<file path="src/rtl/softreg_resp_router_if.sv">
// -----------------------------------------------------------------------------
// softreg_resp_router_if
// Bus bundle for the soft-register response router.
//   Snooped request side (driven by the request merge):
//     req_valid       request issued to the app this cycle
//     req_is_write    request is a write (writes never produce a response)
//     req_src         issuer of the request: 0 = aos internal, 1 = aos host
//   App response side:
//     resp_in_valid / resp_in_data       response coming back from the app
//   Routed responses (registered inside the router):
//     resp_int_valid / resp_int_data     response to aos internal
//     resp_host_valid / resp_host_data   response to aos host
// Only the request fields the router actually looks at are carried here;
// address and write data of the snooped request are irrelevant to routing.
// Modports: master = environment side, slave = router side.
// -----------------------------------------------------------------------------
interface softreg_resp_router_if;
  logic        req_valid;
  logic        req_is_write;
  logic        req_src;
  logic        resp_in_valid;
  logic [63:0] resp_in_data;
  logic        resp_int_valid;
  logic [63:0] resp_int_data;
  logic        resp_host_valid;
  logic [63:0] resp_host_data;

  modport master (
    output req_valid, req_is_write, req_src, resp_in_valid, resp_in_data,
    input  resp_int_valid, resp_int_data, resp_host_valid, resp_host_data
  );

  modport slave (
    input  req_valid, req_is_write, req_src, resp_in_valid, resp_in_data,
    output resp_int_valid, resp_int_data, resp_host_valid, resp_host_data
  );
endinterface

</file>
<file path="src/rtl/softreg_resp_router.sv">
// -----------------------------------------------------------------------------
// softreg_resp_router
// Return path of the two-source soft-register merge. Every read issued to the
// app records its source in an in-order tag FIFO; each app response pops the
// head tag and is steered to that source one cycle later. Apps answer reads in
// order, so the head tag always belongs to the response being returned.
//
// Optional feature (macro SOFTREG_RESP_TIMEOUT_EN):
//   a timer watches the oldest read; after TIMEOUT_CYC cycles without a
//   response the head is popped and TIMEOUT_DATA is returned to its owner.
//   The late app response for that read is later discarded (drop_pend) so the
//   in-order pairing between tags and responses is preserved.
//   Without the macro reads wait indefinitely and o_timeout_cnt is 0.
//
// Ports:
//   i_clk           user clock
//   i_rst_n         synchronous active-low reset
//   bus             softreg_resp_router_if.slave (request snoop, app
//                   response in, routed responses out)
//   o_outstanding   reads currently tracked in the tag FIFO (LOG_DEPTH+1 bits)
//   o_err_overflow  sticky: read issued while the FIFO was full (untracked)
//   o_err_underflow sticky: app response with nothing outstanding
//   o_timeout_cnt   saturating count of synthesized timeout responses
// -----------------------------------------------------------------------------
module softreg_resp_router #(
  parameter int LOG_DEPTH = 4
`ifdef SOFTREG_RESP_TIMEOUT_EN
  ,
  parameter int          TIMEOUT_CYC  = 1024,
  parameter logic [63:0] TIMEOUT_DATA = 64'hDEAD_DEAD_DEAD_DEAD
`endif
) (
  input  logic                  i_clk,
  input  logic                  i_rst_n,
  softreg_resp_router_if.slave  bus,
  output logic [LOG_DEPTH:0]    o_outstanding,
  output logic                  o_err_overflow,
  output logic                  o_err_underflow,
  output logic [15:0]           o_timeout_cnt
);

  localparam int            DEPTH   = 1 << LOG_DEPTH;
  localparam int            PW      = LOG_DEPTH + 1;
  localparam logic [PW-1:0] PTR_ONE = PW'(1);

  logic [PW-1:0] r_wr_ptr;
  logic [PW-1:0] r_rd_ptr;
  logic          r_tags [DEPTH];

  logic          r_int_valid;
  logic [63:0]   r_int_data;
  logic          r_host_valid;
  logic [63:0]   r_host_data;
  logic          r_err_overflow;
  logic          r_err_underflow;

  logic          w_empty;
  logic          w_full;
  logic          w_head_tag;
  logic          w_push_req;
  logic          w_push;
  logic          w_app_pop;
  logic          w_tmo_pop;
  logic          w_pop;
  logic          w_drop;
  logic          w_underflow;
  logic          w_overflow;
  logic [63:0]   w_tmo_data;
  logic [63:0]   w_resp_data;
  logic          w_to_int;
  logic          w_to_host;

  // Pointers carry one extra wrap bit: equal means empty, MSB-only difference means full.
  assign w_empty       = (r_wr_ptr == r_rd_ptr);
  assign w_full        = (r_wr_ptr[PW-1] != r_rd_ptr[PW-1]) &&
                         (r_wr_ptr[PW-2:0] == r_rd_ptr[PW-2:0]);
  assign w_head_tag    = r_tags[r_rd_ptr[PW-2:0]];
  assign o_outstanding = r_wr_ptr - r_rd_ptr;

  assign w_push_req    = bus.req_valid && !bus.req_is_write;

`ifdef SOFTREG_RESP_TIMEOUT_EN
  localparam int            TW       = $clog2(TIMEOUT_CYC) + 1;
  localparam logic [TW-1:0] TMO_LAST = TW'(TIMEOUT_CYC - 1);
  localparam logic [TW-1:0] TMR_ONE  = TW'(1);
  localparam logic [PW-1:0] DROP_MAX = {PW{1'b1}};

  logic [TW-1:0] r_timer;
  logic [PW-1:0] r_drop_pend;
  logic [15:0]   r_timeout_cnt;

  // Responses owed for reads already answered by a timeout are swallowed.
  assign w_drop     = bus.resp_in_valid && (r_drop_pend != {PW{1'b0}});
  // Any app response this cycle (routed or dropped) pre-empts the timeout.
  assign w_tmo_pop  = !w_empty && !bus.resp_in_valid && (r_timer >= TMO_LAST);
  assign w_tmo_data = TIMEOUT_DATA;

  // Timeout timer, pending-drop counter and saturating timeout counter.
  always_ff @(posedge i_clk) begin
    if (!i_rst_n) begin
      r_timer       <= {TW{1'b0}};
      r_drop_pend   <= {PW{1'b0}};
      r_timeout_cnt <= 16'h0000;
    end else begin
      // Timer holds at its last value if a dropped response blocks the timeout.
      if (w_pop || w_empty) begin
        r_timer <= {TW{1'b0}};
      end else if (r_timer < TMO_LAST) begin
        r_timer <= r_timer + TMR_ONE;
      end else begin
        r_timer <= r_timer;
      end

      if (w_tmo_pop && (r_drop_pend != DROP_MAX)) begin
        r_drop_pend <= r_drop_pend + PTR_ONE;
      end else if (w_drop) begin
        r_drop_pend <= r_drop_pend - PTR_ONE;
      end else begin
        r_drop_pend <= r_drop_pend;
      end

      if (w_tmo_pop && (r_timeout_cnt != 16'hFFFF)) begin
        r_timeout_cnt <= r_timeout_cnt + 16'h0001;
      end else begin
        r_timeout_cnt <= r_timeout_cnt;
      end
    end
  end

  assign o_timeout_cnt = r_timeout_cnt;
`else
  assign w_drop        = 1'b0;
  assign w_tmo_pop     = 1'b0;
  assign w_tmo_data    = 64'h0000_0000_0000_0000;
  assign o_timeout_cnt = 16'h0000;
`endif

  // Pop decisions look only at FIFO state before this cycle's push.
  assign w_app_pop   = bus.resp_in_valid && !w_drop && !w_empty;
  assign w_underflow = bus.resp_in_valid && !w_drop && w_empty;
  assign w_pop       = w_app_pop || w_tmo_pop;
  // A pop in the same cycle frees the slot a full FIFO would otherwise refuse.
  assign w_push      = w_push_req && (!w_full || w_pop);
  assign w_overflow  = w_push_req && w_full && !w_pop;

  // Select the routed payload and its destination for this cycle.
  always_comb begin
    w_resp_data = 64'h0000_0000_0000_0000;
    w_to_int    = 1'b0;
    w_to_host   = 1'b0;
    if (w_app_pop) begin
      w_resp_data = bus.resp_in_data;
    end else if (w_tmo_pop) begin
      w_resp_data = w_tmo_data;
    end else begin
      w_resp_data = 64'h0000_0000_0000_0000;
    end
    if (w_pop) begin
      w_to_int  = !w_head_tag;
      w_to_host = w_head_tag;
    end else begin
      w_to_int  = 1'b0;
      w_to_host = 1'b0;
    end
  end

  // Tag storage; contents are meaningless outside the pointer window, so no reset.
  always_ff @(posedge i_clk) begin
    if (w_push) begin
      r_tags[r_wr_ptr[PW-2:0]] <= bus.req_src;
    end
  end

  // FIFO pointers, sticky errors and registered (zeroed when idle) response outputs.
  always_ff @(posedge i_clk) begin
    if (!i_rst_n) begin
      r_wr_ptr        <= {PW{1'b0}};
      r_rd_ptr        <= {PW{1'b0}};
      r_err_overflow  <= 1'b0;
      r_err_underflow <= 1'b0;
      r_int_valid     <= 1'b0;
      r_int_data      <= 64'h0000_0000_0000_0000;
      r_host_valid    <= 1'b0;
      r_host_data     <= 64'h0000_0000_0000_0000;
    end else begin
      if (w_push) begin
        r_wr_ptr <= r_wr_ptr + PTR_ONE;
      end
      if (w_pop) begin
        r_rd_ptr <= r_rd_ptr + PTR_ONE;
      end
      r_err_overflow  <= r_err_overflow  | w_overflow;
      r_err_underflow <= r_err_underflow | w_underflow;
      r_int_valid     <= w_to_int;
      r_int_data      <= w_to_int  ? w_resp_data : 64'h0000_0000_0000_0000;
      r_host_valid    <= w_to_host;
      r_host_data     <= w_to_host ? w_resp_data : 64'h0000_0000_0000_0000;
    end
  end

  assign bus.resp_int_valid  = r_int_valid;
  assign bus.resp_int_data   = r_int_data;
  assign bus.resp_host_valid = r_host_valid;
  assign bus.resp_host_data  = r_host_data;
  assign o_err_overflow      = r_err_overflow;
  assign o_err_underflow     = r_err_underflow;

endmodule

</file>
<file path="src/flat_wrapper.sv">
// flat-port wrapper written by rule: the top's interface ports become plain ports
module softreg_resp_router_flat 
#(
  parameter int LOG_DEPTH = 4

)
  (i_clk, i_rst_n, o_outstanding, o_err_overflow, o_err_underflow, o_timeout_cnt, bus_req_valid, bus_req_is_write, bus_req_src, bus_resp_in_valid, bus_resp_in_data, bus_resp_int_valid, bus_resp_int_data, bus_resp_host_valid, bus_resp_host_data);
  softreg_resp_router_if bus_i ();
  input  logic i_clk;
  input  logic i_rst_n;
  output logic [LOG_DEPTH:0] o_outstanding;
  output logic o_err_overflow;
  output logic o_err_underflow;
  output logic [15:0] o_timeout_cnt;
  input wire logic [$bits(bus_i.req_valid)-1:0] bus_req_valid;
  input wire logic [$bits(bus_i.req_is_write)-1:0] bus_req_is_write;
  input wire logic [$bits(bus_i.req_src)-1:0] bus_req_src;
  input wire logic [$bits(bus_i.resp_in_valid)-1:0] bus_resp_in_valid;
  input wire logic [$bits(bus_i.resp_in_data)-1:0] bus_resp_in_data;
  output wire logic [$bits(bus_i.resp_int_valid)-1:0] bus_resp_int_valid;
  output wire logic [$bits(bus_i.resp_int_data)-1:0] bus_resp_int_data;
  output wire logic [$bits(bus_i.resp_host_valid)-1:0] bus_resp_host_valid;
  output wire logic [$bits(bus_i.resp_host_data)-1:0] bus_resp_host_data;
  assign bus_i.req_valid = bus_req_valid;
  assign bus_i.req_is_write = bus_req_is_write;
  assign bus_i.req_src = bus_req_src;
  assign bus_i.resp_in_valid = bus_resp_in_valid;
  assign bus_i.resp_in_data = bus_resp_in_data;
  assign bus_resp_int_valid = bus_i.resp_int_valid;
  assign bus_resp_int_data = bus_i.resp_int_data;
  assign bus_resp_host_valid = bus_i.resp_host_valid;
  assign bus_resp_host_data = bus_i.resp_host_data;
  softreg_resp_router #(.LOG_DEPTH(LOG_DEPTH)) u_core (.i_clk(i_clk), .i_rst_n(i_rst_n), .bus(bus_i), .o_outstanding(o_outstanding), .o_err_overflow(o_err_overflow), .o_err_underflow(o_err_underflow), .o_timeout_cnt(o_timeout_cnt));
endmodule
</file>
<file path="config.mk">
export PLATFORM = ihp-sg13g2
export DESIGN_NAME = softreg_resp_router_flat
export DESIGN_NICKNAME = d
export VERILOG_FILES = /design/src/rtl/softreg_resp_router_if.sv /design/src/rtl/softreg_resp_router.sv /design/src/flat_wrapper.sv
export SDC_FILE = /design/constraint.sdc
export NUM_CORES = 1
export LEC_CHECK = 0
export ABC_CLOCK_PERIOD_IN_PS = 2300
export BUFFER_PORTS_ARGS = -buffer_cell sg13g2_buf_2
export CELL_PAD_IN_SITES_DETAIL_PLACEMENT = 1
export CELL_PAD_IN_SITES_GLOBAL_PLACEMENT = 2
export CORE_MARGIN = 22
export CORE_UTILIZATION = 31
export DETAILED_ROUTE_END_ITERATION = 7
export PLACE_DENSITY = 0.81
export SKIP_CTS_REPAIR_TIMING = 1
export SLEW_MARGIN = 15
export SYNTH_ARGS = -nofsm -noshare
export SYNTH_HDL_FRONTEND = slang
export SYNTH_SLANG_ARGS = --single-unit
export TNS_END_PERCENT = 1
</file>
<file path="constraint.sdc">
create_clock -name i_clk -period 2.3 [get_ports i_clk]
set_input_delay 0 -clock i_clk [delete_from_list [all_inputs] [get_ports i_clk]]
set_output_delay 0 -clock i_clk [all_outputs]
set_load 0.005 [all_outputs]
</file>
==> metrics.cfg, run 1 <==
[outcome]
status = complete, but fails checks
violations = fanout limit

[worst_setup_path]
worst_ep_arrival_time_ps = 1900
critPathMaxFanout = 7
required_ps = 2530
cp-start-kind = register
critPathCaptureType = register
critPathSlowestCell = nand4_1
critical-path-max-stage-delay_ps = 310
path_cells = mux4_1, nand3b_1, nand4_1, buf_4, buf_1, buf_1, nor2_1
crit_path_frequent_cell = buf_1
path_class = reg2reg

[clock_tree]
cts_tree = done
clk_pin_slew_ps = 30
clockBufferDepth = 3
root_buffer = buf_8
clock_latency_ps = 380
cts_buffers = 49
cts_sinks = 162
htree_levels = 5

[sta]
period_minus_slack_ps = 1676
setup_viol = 0
hold_ws_ps = 154.7
slew_violations = 0
finalClockSkew_ps = 29.30
tightest_slew_ps = 369.7
slew-limit-headroom = 0.8525
setup_ws_ps = 624.3
hold_viol = 0
rsz0062_at_grt = no
tns_ps = 0
fmax_mhz = 596.8
fin_crit_sh = 0.7286
drv_fanout = 1

[power_and_ir_drop]
p_total_uw = 7516
leakage_uw = 1.226
powerDensity_nw_per_um2 = 440.1
peakVddDrop_v = 0.005730

[drt]
drt-vias-per-instance = 4.588
initialDrtViolationCount = 154
antenna_left = 0
via_count = 4758
drcViolationCount = 0
routedWlPerCell_um = 27.99
drt_wl_total_mm = 29.03
drtPass1Iterations = 4

[final_layout]
nets = 1107
utilization = 0.4706
drive_gt1_frac = 0.2565
antenna_cells = 0
n_fill_cell = 2414
syn2layout_area_growth_pct = 48.88

[floorplan]
dieWidth_um = 236.4
core_area_sq_um = 36290
die-area_sq_um = 55870
die-height_um = 236.4
num_rows = 50
io_pins = 223
tap_cells = 0
start_util = 0.3161

[job]
drv_cap = 0

[synth]
synth_flop_cell = dfrbpq_1
synth_warnings = 1
synthCells = 537
ys_ff_latch = 162
netlist_area_sq_um = 11470
syn_area_per_cell_sq_um = 21.36
seq_area_frac_synth = 0.6919
synth_cell_types = 36

[global_route]
grt.total_usage = 0.06327
grt_pass1_vias = 5037
antenna_found_initial = 0
grt_overflow = 0
grt_max_degree = 17
grt_first_pass_wirelength_mm = 38.92

[placed_design]
port_buffers = 206
gp_congestion = 0.5768
pre_cts_ws_ps = 612.6
dpl.hpwl_mm = 21.57

[hold_path]
min_path_type = in2reg

-- layout make-up --
| type | count | area (sq um) | share of cell area |
|---|---|---|---|
| multi-input cells | 317 | 2954 | 0.1730 |
| clock buffers | 49 | 1504 | 0.08808 |
| inverters | 8 | 43.55 | 0.002550 |
| repair buffers | 321 | 3337 | 0.1954 |
| clock inverters | 2 | 10.89 | 0.0006375 |
| tie cells | 178 | 1292 | 0.07565 |
| flip-flops and latches | 162 | 7936 | 0.4647 |
-- through the flow --
step	area, sq um	std cells
CTS	15950	968
global placement	14440	917
finish	17080	1037
floorplan	12750	713
detailed placement	14440	917
global route	17080	1037
-- metal layers --
metal / GRT usage / vias to the layer above / wire length (um)
Metal2: 0.1535 / 2072 / 16330
Metal3: 0.1048 / 31 / 12510
Metal1: - / 2655 / -
Metal5: 0 / - / 0
Metal4: 0 / 0 / 189
-- placed cells by master, fill, tap and decap left out, types with 4 or more instances in the layout --
master | Yosys | final
mux2_1 | 18 | 18
nor4_1 | 7 | 7
buf_16 | 2 | 16
buf_2 | 15 | 206
and2_1 | 5 | 5
nand2_1 | 70 | 70
buf_1 | 25 | 45
inv_1 | 8 | 10
nor3_2 | 5 | 5
dlygate4sd3_1 | 0 | 69
tielo | 1 | 16
xnor2_1 | 14 | 14
buf_8 | 3 | 33
nand2b_1 | 4 | 4
nand3_1 | 10 | 10
dfrbpq_1 | 162 | 162
mux4_1 | 4 | 4
tiehi | 1 | 162
nor2_1 | 144 | 144
a21oi_1 | 11 | 11
-- flip-flops by register name, indices dropped and copies added, names as in the netlist, named ones only --
name,cells
u_core.o_err_underflow,1
u_core.bus.resp_host_valid,1
u_core.bus.resp_int_valid,1
u_core.r_tags,16
u_core.r_wr_ptr,5
u_core.r_rd_ptr,5
u_core.bus.resp_int_data,64
u_core.o_err_overflow,1
u_core.bus.resp_host_data,64
-- synthesized netlist by cell type (3+ instances only) --
library cell  count  share of area
and2_1            5         0.0040
nand2_1          70          0.044
xnor2_1          14          0.018
nor4_1            7         0.0066
nand2b_1          4         0.0032
nor2b_1           3         0.0024
nand4_1           3         0.0028
inv_1             8         0.0038
dfrbpq_1        162           0.69
nor3_1            3         0.0024
mux4_1            4          0.013
buf_2            15          0.012
buf_8             3         0.0062
nand3_1          10         0.0079
nor3_2            5         0.0071
nor2_1          144          0.091
a21oi_1          11         0.0087
mux2_1           18          0.028
buf_1            25          0.016
-- path summary, 6_finish.rpt --
kind / startpoint / slack (ps) / endpoint / cells past startpoint
min reg2reg: u_core.o_err_overflow / 290 / u_core.o_err_overflow / 2
min: bus_resp_in_data[30] / 150 / u_core.bus.resp_host_data[30] / 4
max reg2reg: register / 620 / u_core.bus.resp_int_data[1] / 7
max: register / 620 / u_core.bus.resp_int_data[1] / 7
-- power by group --
part	total (uW)	internal, uW	switching [uW]
clock	2990	2060	925
combinational	556	233	323
sequential	3970	3950	24.6
total	7520	6240	1270
-- worst max-delay path: cells and delay by family, from the launching register on --
family / cells / cell delay (ps)
simple gates: 3 / 480
buf+inv: 3 / 470
flops: 1 / 290
mux: 1 / 280
-- cell families (layout without fill, tap and decap cells) --
kind of cell    Yosys count  in the layout  synth area share
buf+inv                  56            380           0.04935
mux                      22             22           0.04176
other cells               2            178          0.001265
compound gates           17             17           0.01519
flops                   162            162            0.6919
simple gates            263            263            0.1816
xor+xnor                 15             15           0.01898
Note: power is estimated with default switching activity, not from simulation.
==> run 2, diff against run 1 <==
--- a/config.mk
+++ b/config.mk
@@ -5,14 +5,14 @@
 export SDC_FILE = /design/constraint.sdc
 export NUM_CORES = 1
 export LEC_CHECK = 0
-export ABC_CLOCK_PERIOD_IN_PS = 2300
+export ABC_CLOCK_PERIOD_IN_PS = 1500
 export BUFFER_PORTS_ARGS = -buffer_cell sg13g2_buf_2
 export CELL_PAD_IN_SITES_DETAIL_PLACEMENT = 1
 export CELL_PAD_IN_SITES_GLOBAL_PLACEMENT = 2
 export CORE_MARGIN = 22
 export CORE_UTILIZATION = 31
 export DETAILED_ROUTE_END_ITERATION = 7
-export PLACE_DENSITY = 0.81
+export PLACE_DENSITY = 0.84
 export SKIP_CTS_REPAIR_TIMING = 1
 export SLEW_MARGIN = 15
 export SYNTH_ARGS = -nofsm -noshare
==> constraint.sdc (replaced) <==
create_clock -name i_clk -period 1.5 [get_ports i_clk]
set_input_delay 0 -clock i_clk [delete_from_list [all_inputs] [get_ports i_clk]]
set_output_delay 0 -clock i_clk [all_outputs]
set_load 0.005 [all_outputs]
==> run 2 against run 1 <==
Effect of this change:
- the run still ends with fanout limit unresolved
- clock power up 53%
- clock skew down 23 ps
- first-iteration DRC count up 5.2%
- critical path type unchanged
- highest routed layer is now Metal5
==> metrics.cfg, run 2 (synthesis gave the netlist of run 1 again) <==
[sta]
period_minus_slack_ps = 1450  ; -225.9 ps
tightest_slew_ps = 264.1  ; -105.7 ps
fin_crit_sh = 0.9665  ; +0.2380
drv_fanout = 1  ; unchanged
slew-limit-headroom = 0.8947  ; +0.04214
setup_viol = 0  ; unchanged
hold_viol = 0  ; unchanged
slew_violations = 0  ; unchanged
hold_ws_ps = 29.05  ; -125.7 ps
fmax_mhz = 689.7  ; +16%
finalClockSkew_ps = 6.795  ; -22.51 ps
tns_ps = 0  ; unchanged

[final_layout]
nets = 1120  ; +1.2%
antenna_cells = 0  ; unchanged
final_common_cell = buf_2
drive_gt1_frac = 0.2705  ; +0.01397
final_cell_mix = buf_2 (217), dfrbpq_1 (162), tiehi (162)
syn2layout_area_growth_pct = 50.49
stdcell_area_sq_um = 17260  ; +1.1%
utilization = 0.4757  ; +0.005100

[placed_design]
dpl_cell_area_sq_um = 14590  ; +1.1%
port_buffers = 206  ; unchanged
dpl.hpwl_mm = 22.07  ; +2.3%
gp_congestion = 0.5696  ; -1.2%

[global_route]
grt.total_usage = 0.06327  ; unchanged
grt_pass1_vias = 5071  ; +0.68%
grt_overflow = 0  ; unchanged
grt_first_pass_wirelength_mm = 38.93  ; about the same
antenna_found_initial = 0  ; unchanged
grt_max_degree = 17  ; unchanged

[floorplan]
die-area_sq_um = 55870  ; unchanged
tap_cells = 0  ; unchanged
dieWidth_um = 236.4  ; unchanged
die-height_um = 236.4  ; unchanged
num_rows = 50  ; unchanged
io_pins = 223  ; unchanged
start_util = 0.3161  ; unchanged
core_area_sq_um = 36290  ; unchanged

[outcome]
violations = fanout limit
status = complete, but fails checks

[power_and_ir_drop]
p_int_uw = 9606  ; +54%
p_total_uw = 11570  ; +54%
seq_power_share = 0.526  ; -0.002
combPwrFrac = 0.078  ; +0.004
clkPwrFrac = 0.395  ; -0.003
leakage_uw = 1.215  ; -0.89%
peakVddDrop_v = 0.01009  ; +76%
p_sw_uw = 1965  ; +54%
power.share.switching = 0.1698  ; +0.0005068
powerDensity_nw_per_um2 = 670.4  ; +52%

[drt]
initialDrtViolationCount = 162  ; +5.2%
via_count = 4875  ; +2.5%
drcViolationCount = 0  ; unchanged
drt_wl_total_mm = 29.61  ; +2.0%
antenna_left = 0  ; unchanged
drt-vias-per-instance = 4.643  ; +1.2%
routedWlPerCell_um = 28.20  ; +0.75%
drtPass1Iterations = 6  ; +2

[clock_tree]
clockBufferDepth = 3  ; unchanged
clk_pin_slew_ps = 30  ; about the same
root_buffer = buf_8
clock_latency_ps = 370  ; about the same
cts_sinks = 162  ; unchanged
cts_tree = done
cts_buffers = 49  ; unchanged
htree_levels = 5  ; unchanged

[worst_setup_path]
path_class = reg2reg
cp-start-kind = register
critPathMaxFanout = 8  ; +1
critPathCaptureType = register
worst_ep_arrival_time_ps = 1660  ; -240 ps
required_ps = 1710  ; -820 ps

[hold_path]
min_path_type = in2reg

[job]
drv_cap = 0  ; unchanged

run 2: changes by cell type in the layout (fill, tap and decap cells not counted):
cell     before  now
nor2b_2       1    3
nor2b_1       3    1
buf_4         1    3
buf_8        33   36
buf_1        45   42
buf_2       206  217
run 2: metrics by stage:
step / cells / setup slack, ps
2_1_floorplan: 713 / 298.0
3_3_place_gp: 930 / 188.6
3_5_place_dp: 930 / 130.2
4_1_cts: 981 / -32.58
5_1_grt: 1050 / -49.70
6_report: 1050 / 50.18
run 2: path summary, 6_finish.rpt:
path,from,end,slack (ps),cells past startpoint
worst max-delay path,register,u_core.bus.resp_int_data[0],50,6
worst min-delay path,bus_req_valid,u_core.r_wr_ptr[0],30,5
worst max register to register,register,u_core.bus.resp_int_data[0],50,6
worst min register to register,u_core.o_err_overflow,u_core.o_err_overflow,290,2
run 2: critical path, cell delays in order (launching register included):
cell and delay [ps]:
dfrbpq_1 290, mux4_1 280, nand3b_1 60, nand4_1 160
buf_2 160, buf_1 170, nor2_1 170
run 2: area by class of cell:
class | count | area [sq um]
clock buffer | 49 | 1504
clock inverter | 2 | 10.89
fill | 2407 | 19030
inverter | 8 | 43.55
multi-input combinational | 317 | 2961
sequential | 162 | 7936
tie | 178 | 1292
timing repair buffer | 334 | 3514
run 2: per-layer routing:
| metal | up-vias | track usage | wire length (um) |
|---|---|---|---|
| Metal1 | 2685 | - | - |
| Metal2 | 2153 | 0.1609 | 17210 |
| Metal3 | 35 | 0.09902 | 12100 |
| Metal4 | 2 | 0 | 307 |
| Metal5 | - | 0 | 2 |
run 2: power by group through the flow:
stage	registers (uW)	logic (uW)	clock network, uW
6_report	6090	907	4580
5_1_grt	6090	1020	4830
4_1_cts	6090	795	4620
3_5_place_dp	6140	790	0
3_3_place_gp	6130	779	0
2_1_floorplan	6130	413	0
==> run 3, diff against run 2 <==
==> constraint.sdc (replaced) <==
create_clock -name i_clk -period 1.5 [get_ports i_clk]
set_input_delay 0 -clock i_clk [delete_from_list [all_inputs] [get_ports i_clk]]
set_output_delay 0 -clock i_clk [all_outputs]
set_load 0.1 [all_outputs]
==> run 3 against run 2 <==
Effect of this change:
- the run still ends with fanout limit unresolved
- setup slack improved by 42 ps
- core utilization is 0.18 points higher
- sequential share of layout area fell by 0.17 points
- non-clock buffer count fell by 3
- sequential power hardly changed
==> metrics.cfg, run 3 (synthesis gave the netlist of run 1 again) <==
[clock_tree]
clock_latency_ps = 370  ; about the same
cts_buffers = 49  ; unchanged
clockBufferDepth = 3  ; unchanged
htree_levels = 5  ; unchanged
clk_pin_slew_ps = 30  ; about the same
cts_tree = done
root_buffer = buf_8
cts_sinks = 162  ; unchanged

[drt]
drtPass1Iterations = 4  ; -2
drt_wl_total_mm = 29.15  ; -1.6%
routedWlPerCell_um = 27.84  ; -1.3%
drt-vias-per-instance = 4.648  ; +0.10%
drcViolationCount = 0  ; unchanged
via_count = 4866  ; -0.18%
antenna_left = 0  ; unchanged
initialDrtViolationCount = 218  ; +35%

[floorplan]
die-area_sq_um = 55870  ; unchanged
start_util = 0.3161  ; unchanged
io_pins = 223  ; unchanged
num_rows = 50  ; unchanged
core_area_sq_um = 36290  ; unchanged
tap_cells = 0  ; unchanged
dieWidth_um = 236.4  ; unchanged
die-height_um = 236.4  ; unchanged

[hold_path]
min_path_type = in2reg

[sta]
hold_ws_ps = 8.281  ; -20.77 ps
fmax_mhz = 710.4  ; +3.0%
slew_violations = 0  ; unchanged
slew-limit-headroom = 0.9023  ; +0.007653
period_minus_slack_ps = 1408  ; -42.16 ps
tightest_slew_ps = 244.9  ; -19.19 ps
setup_viol = 0  ; unchanged
hold_viol = 0  ; unchanged
rsz0062_at_grt = yes
setup_ws_ps = 92.34  ; +42.16 ps
fin_crit_sh = 0.9384  ; -0.02811
finalClockSkew_ps = 6.702  ; -0.09243 ps
drv_fanout = 1  ; unchanged

[power_and_ir_drop]
powerDensity_nw_per_um2 = 700.8  ; +4.5%
leakage_uw = 1.212  ; -0.19%
peakVddDrop_v = 0.01546  ; +53%

[final_layout]
final_cell_mix = buf_2 (219), tiehi (162), dfrbpq_1 (161)
regArea_sq_um = 7938  ; about the same
n_fill_cell = 2414  ; +0.29%
syn2layout_area_growth_pct = 51.08
multi_input_area_sq_um = 2963  ; about the same
utilization = 0.4776  ; +0.001850
drive_gt1_frac = 0.2789  ; +0.008416
nets = 1117  ; -0.27%
antenna_cells = 0  ; unchanged
final_common_cell = buf_2

[global_route]
metal4_usage = 0.0007941  ; +0.0007941
use_metal2 = 0.1626  ; +0.001747
grt_overflow = 0  ; unchanged
grt.total_usage = 0.06307  ; -0.0001918
grt_pass1_vias = 5022  ; -0.97%
metal3_usage = 0.09636  ; -0.002656
top_usage_layer = Metal2
grt_first_pass_wirelength_mm = 38.77  ; -0.41%
antenna_found_initial = 0  ; unchanged
grt_max_degree = 17  ; unchanged

[worst_setup_path]
critPathMaxFanout = 6  ; -2
path_class = reg2reg
cp-start-kind = register
required_ps = 1720  ; about the same
worst_ep_arrival_time_ps = 1630  ; -30 ps
critPathCaptureType = register

[placed_design]
dpl.hpwl_mm = 21.56  ; -2.3%
pre_cts_ws_ps = 55.40  ; -74.75 ps
gp_congestion = 0.5704  ; +0.14%
port_buffers = 206  ; unchanged

[outcome]
violations = fanout limit
status = complete, but fails checks

[job]
drv_cap = 0  ; unchanged

run 3: changes by cell type in the layout (fill, tap and decap cells not counted):
| cell | previous run | this run |
|---|---|---|
| buf_1 | 42 | 32 |
| buf_8 | 36 | 41 |
| buf_2 | 217 | 219 |
| dfrbpq_1 | 162 | 161 |
| dfrbpq_2 | 0 | 1 |
| nand2b_1 | 4 | 3 |
| nand2b_2 | 0 | 1 |
| nor2b_1 | 1 | 2 |
| nor2b_2 | 3 | 2 |
run 3: metal layers:
metal / routed length (um) / share of wire
Metal2: 16900 / 0.58
Metal5: 0 / 0
Metal4: 462 / 0.016
Metal3: 11790 / 0.40
run 3: final cells by class:
type,count,share of cell area
Sequential cell,162,0.4581
Timing Repair Buffer,331,0.2065
Multi-Input combinational cell,317,0.1710
Clock buffer,49,0.08680
Tie cell,178,0.07455
Inverter,8,0.002513
Clock inverter,2,0.0006282
run 3: final timing paths:
| check | slack (ps) | cells past startpoint | end | from |
|---|---|---|---|---|
| max | 90 | 8 | u_core.bus.resp_int_data[33] | u_core.r_wr_ptr[1] |
| max reg2reg | 90 | 8 | u_core.bus.resp_int_data[33] | u_core.r_wr_ptr[1] |
| min reg2reg | 290 | 2 | u_core.o_err_overflow | u_core.o_err_overflow |
| min | 8 | 5 | u_core.r_wr_ptr[0] | bus_req_valid |
run 3: report_power, final:
part | switching (uW) | internal (uW)
Combinational | 1050 | 419
Sequential | 38.8 | 6050
Clock | 1420 | 3160
run 3: stage by stage:
stage               setup TNS (ps)  power (uW)  area, sq um  instances
finish                           0       12140        17330       1047
global route                -76.35       12540        17330       1047
CTS                         -272.7       12060        16100        976
detailed placement               0        7465        14580        925
global placement                 0        7457        14580        925
floorplan                        0        7087        12750        713
run 3: worst max-delay path, cell delays in order, from the launching register on:
cell,delay (ps)
dfrbpq_2,190
buf_1,90
xnor2_1,130
and4_1,180
a21oi_2,160
buf_1,170
buf_2,150
nand2_1,90
nor2_1,110
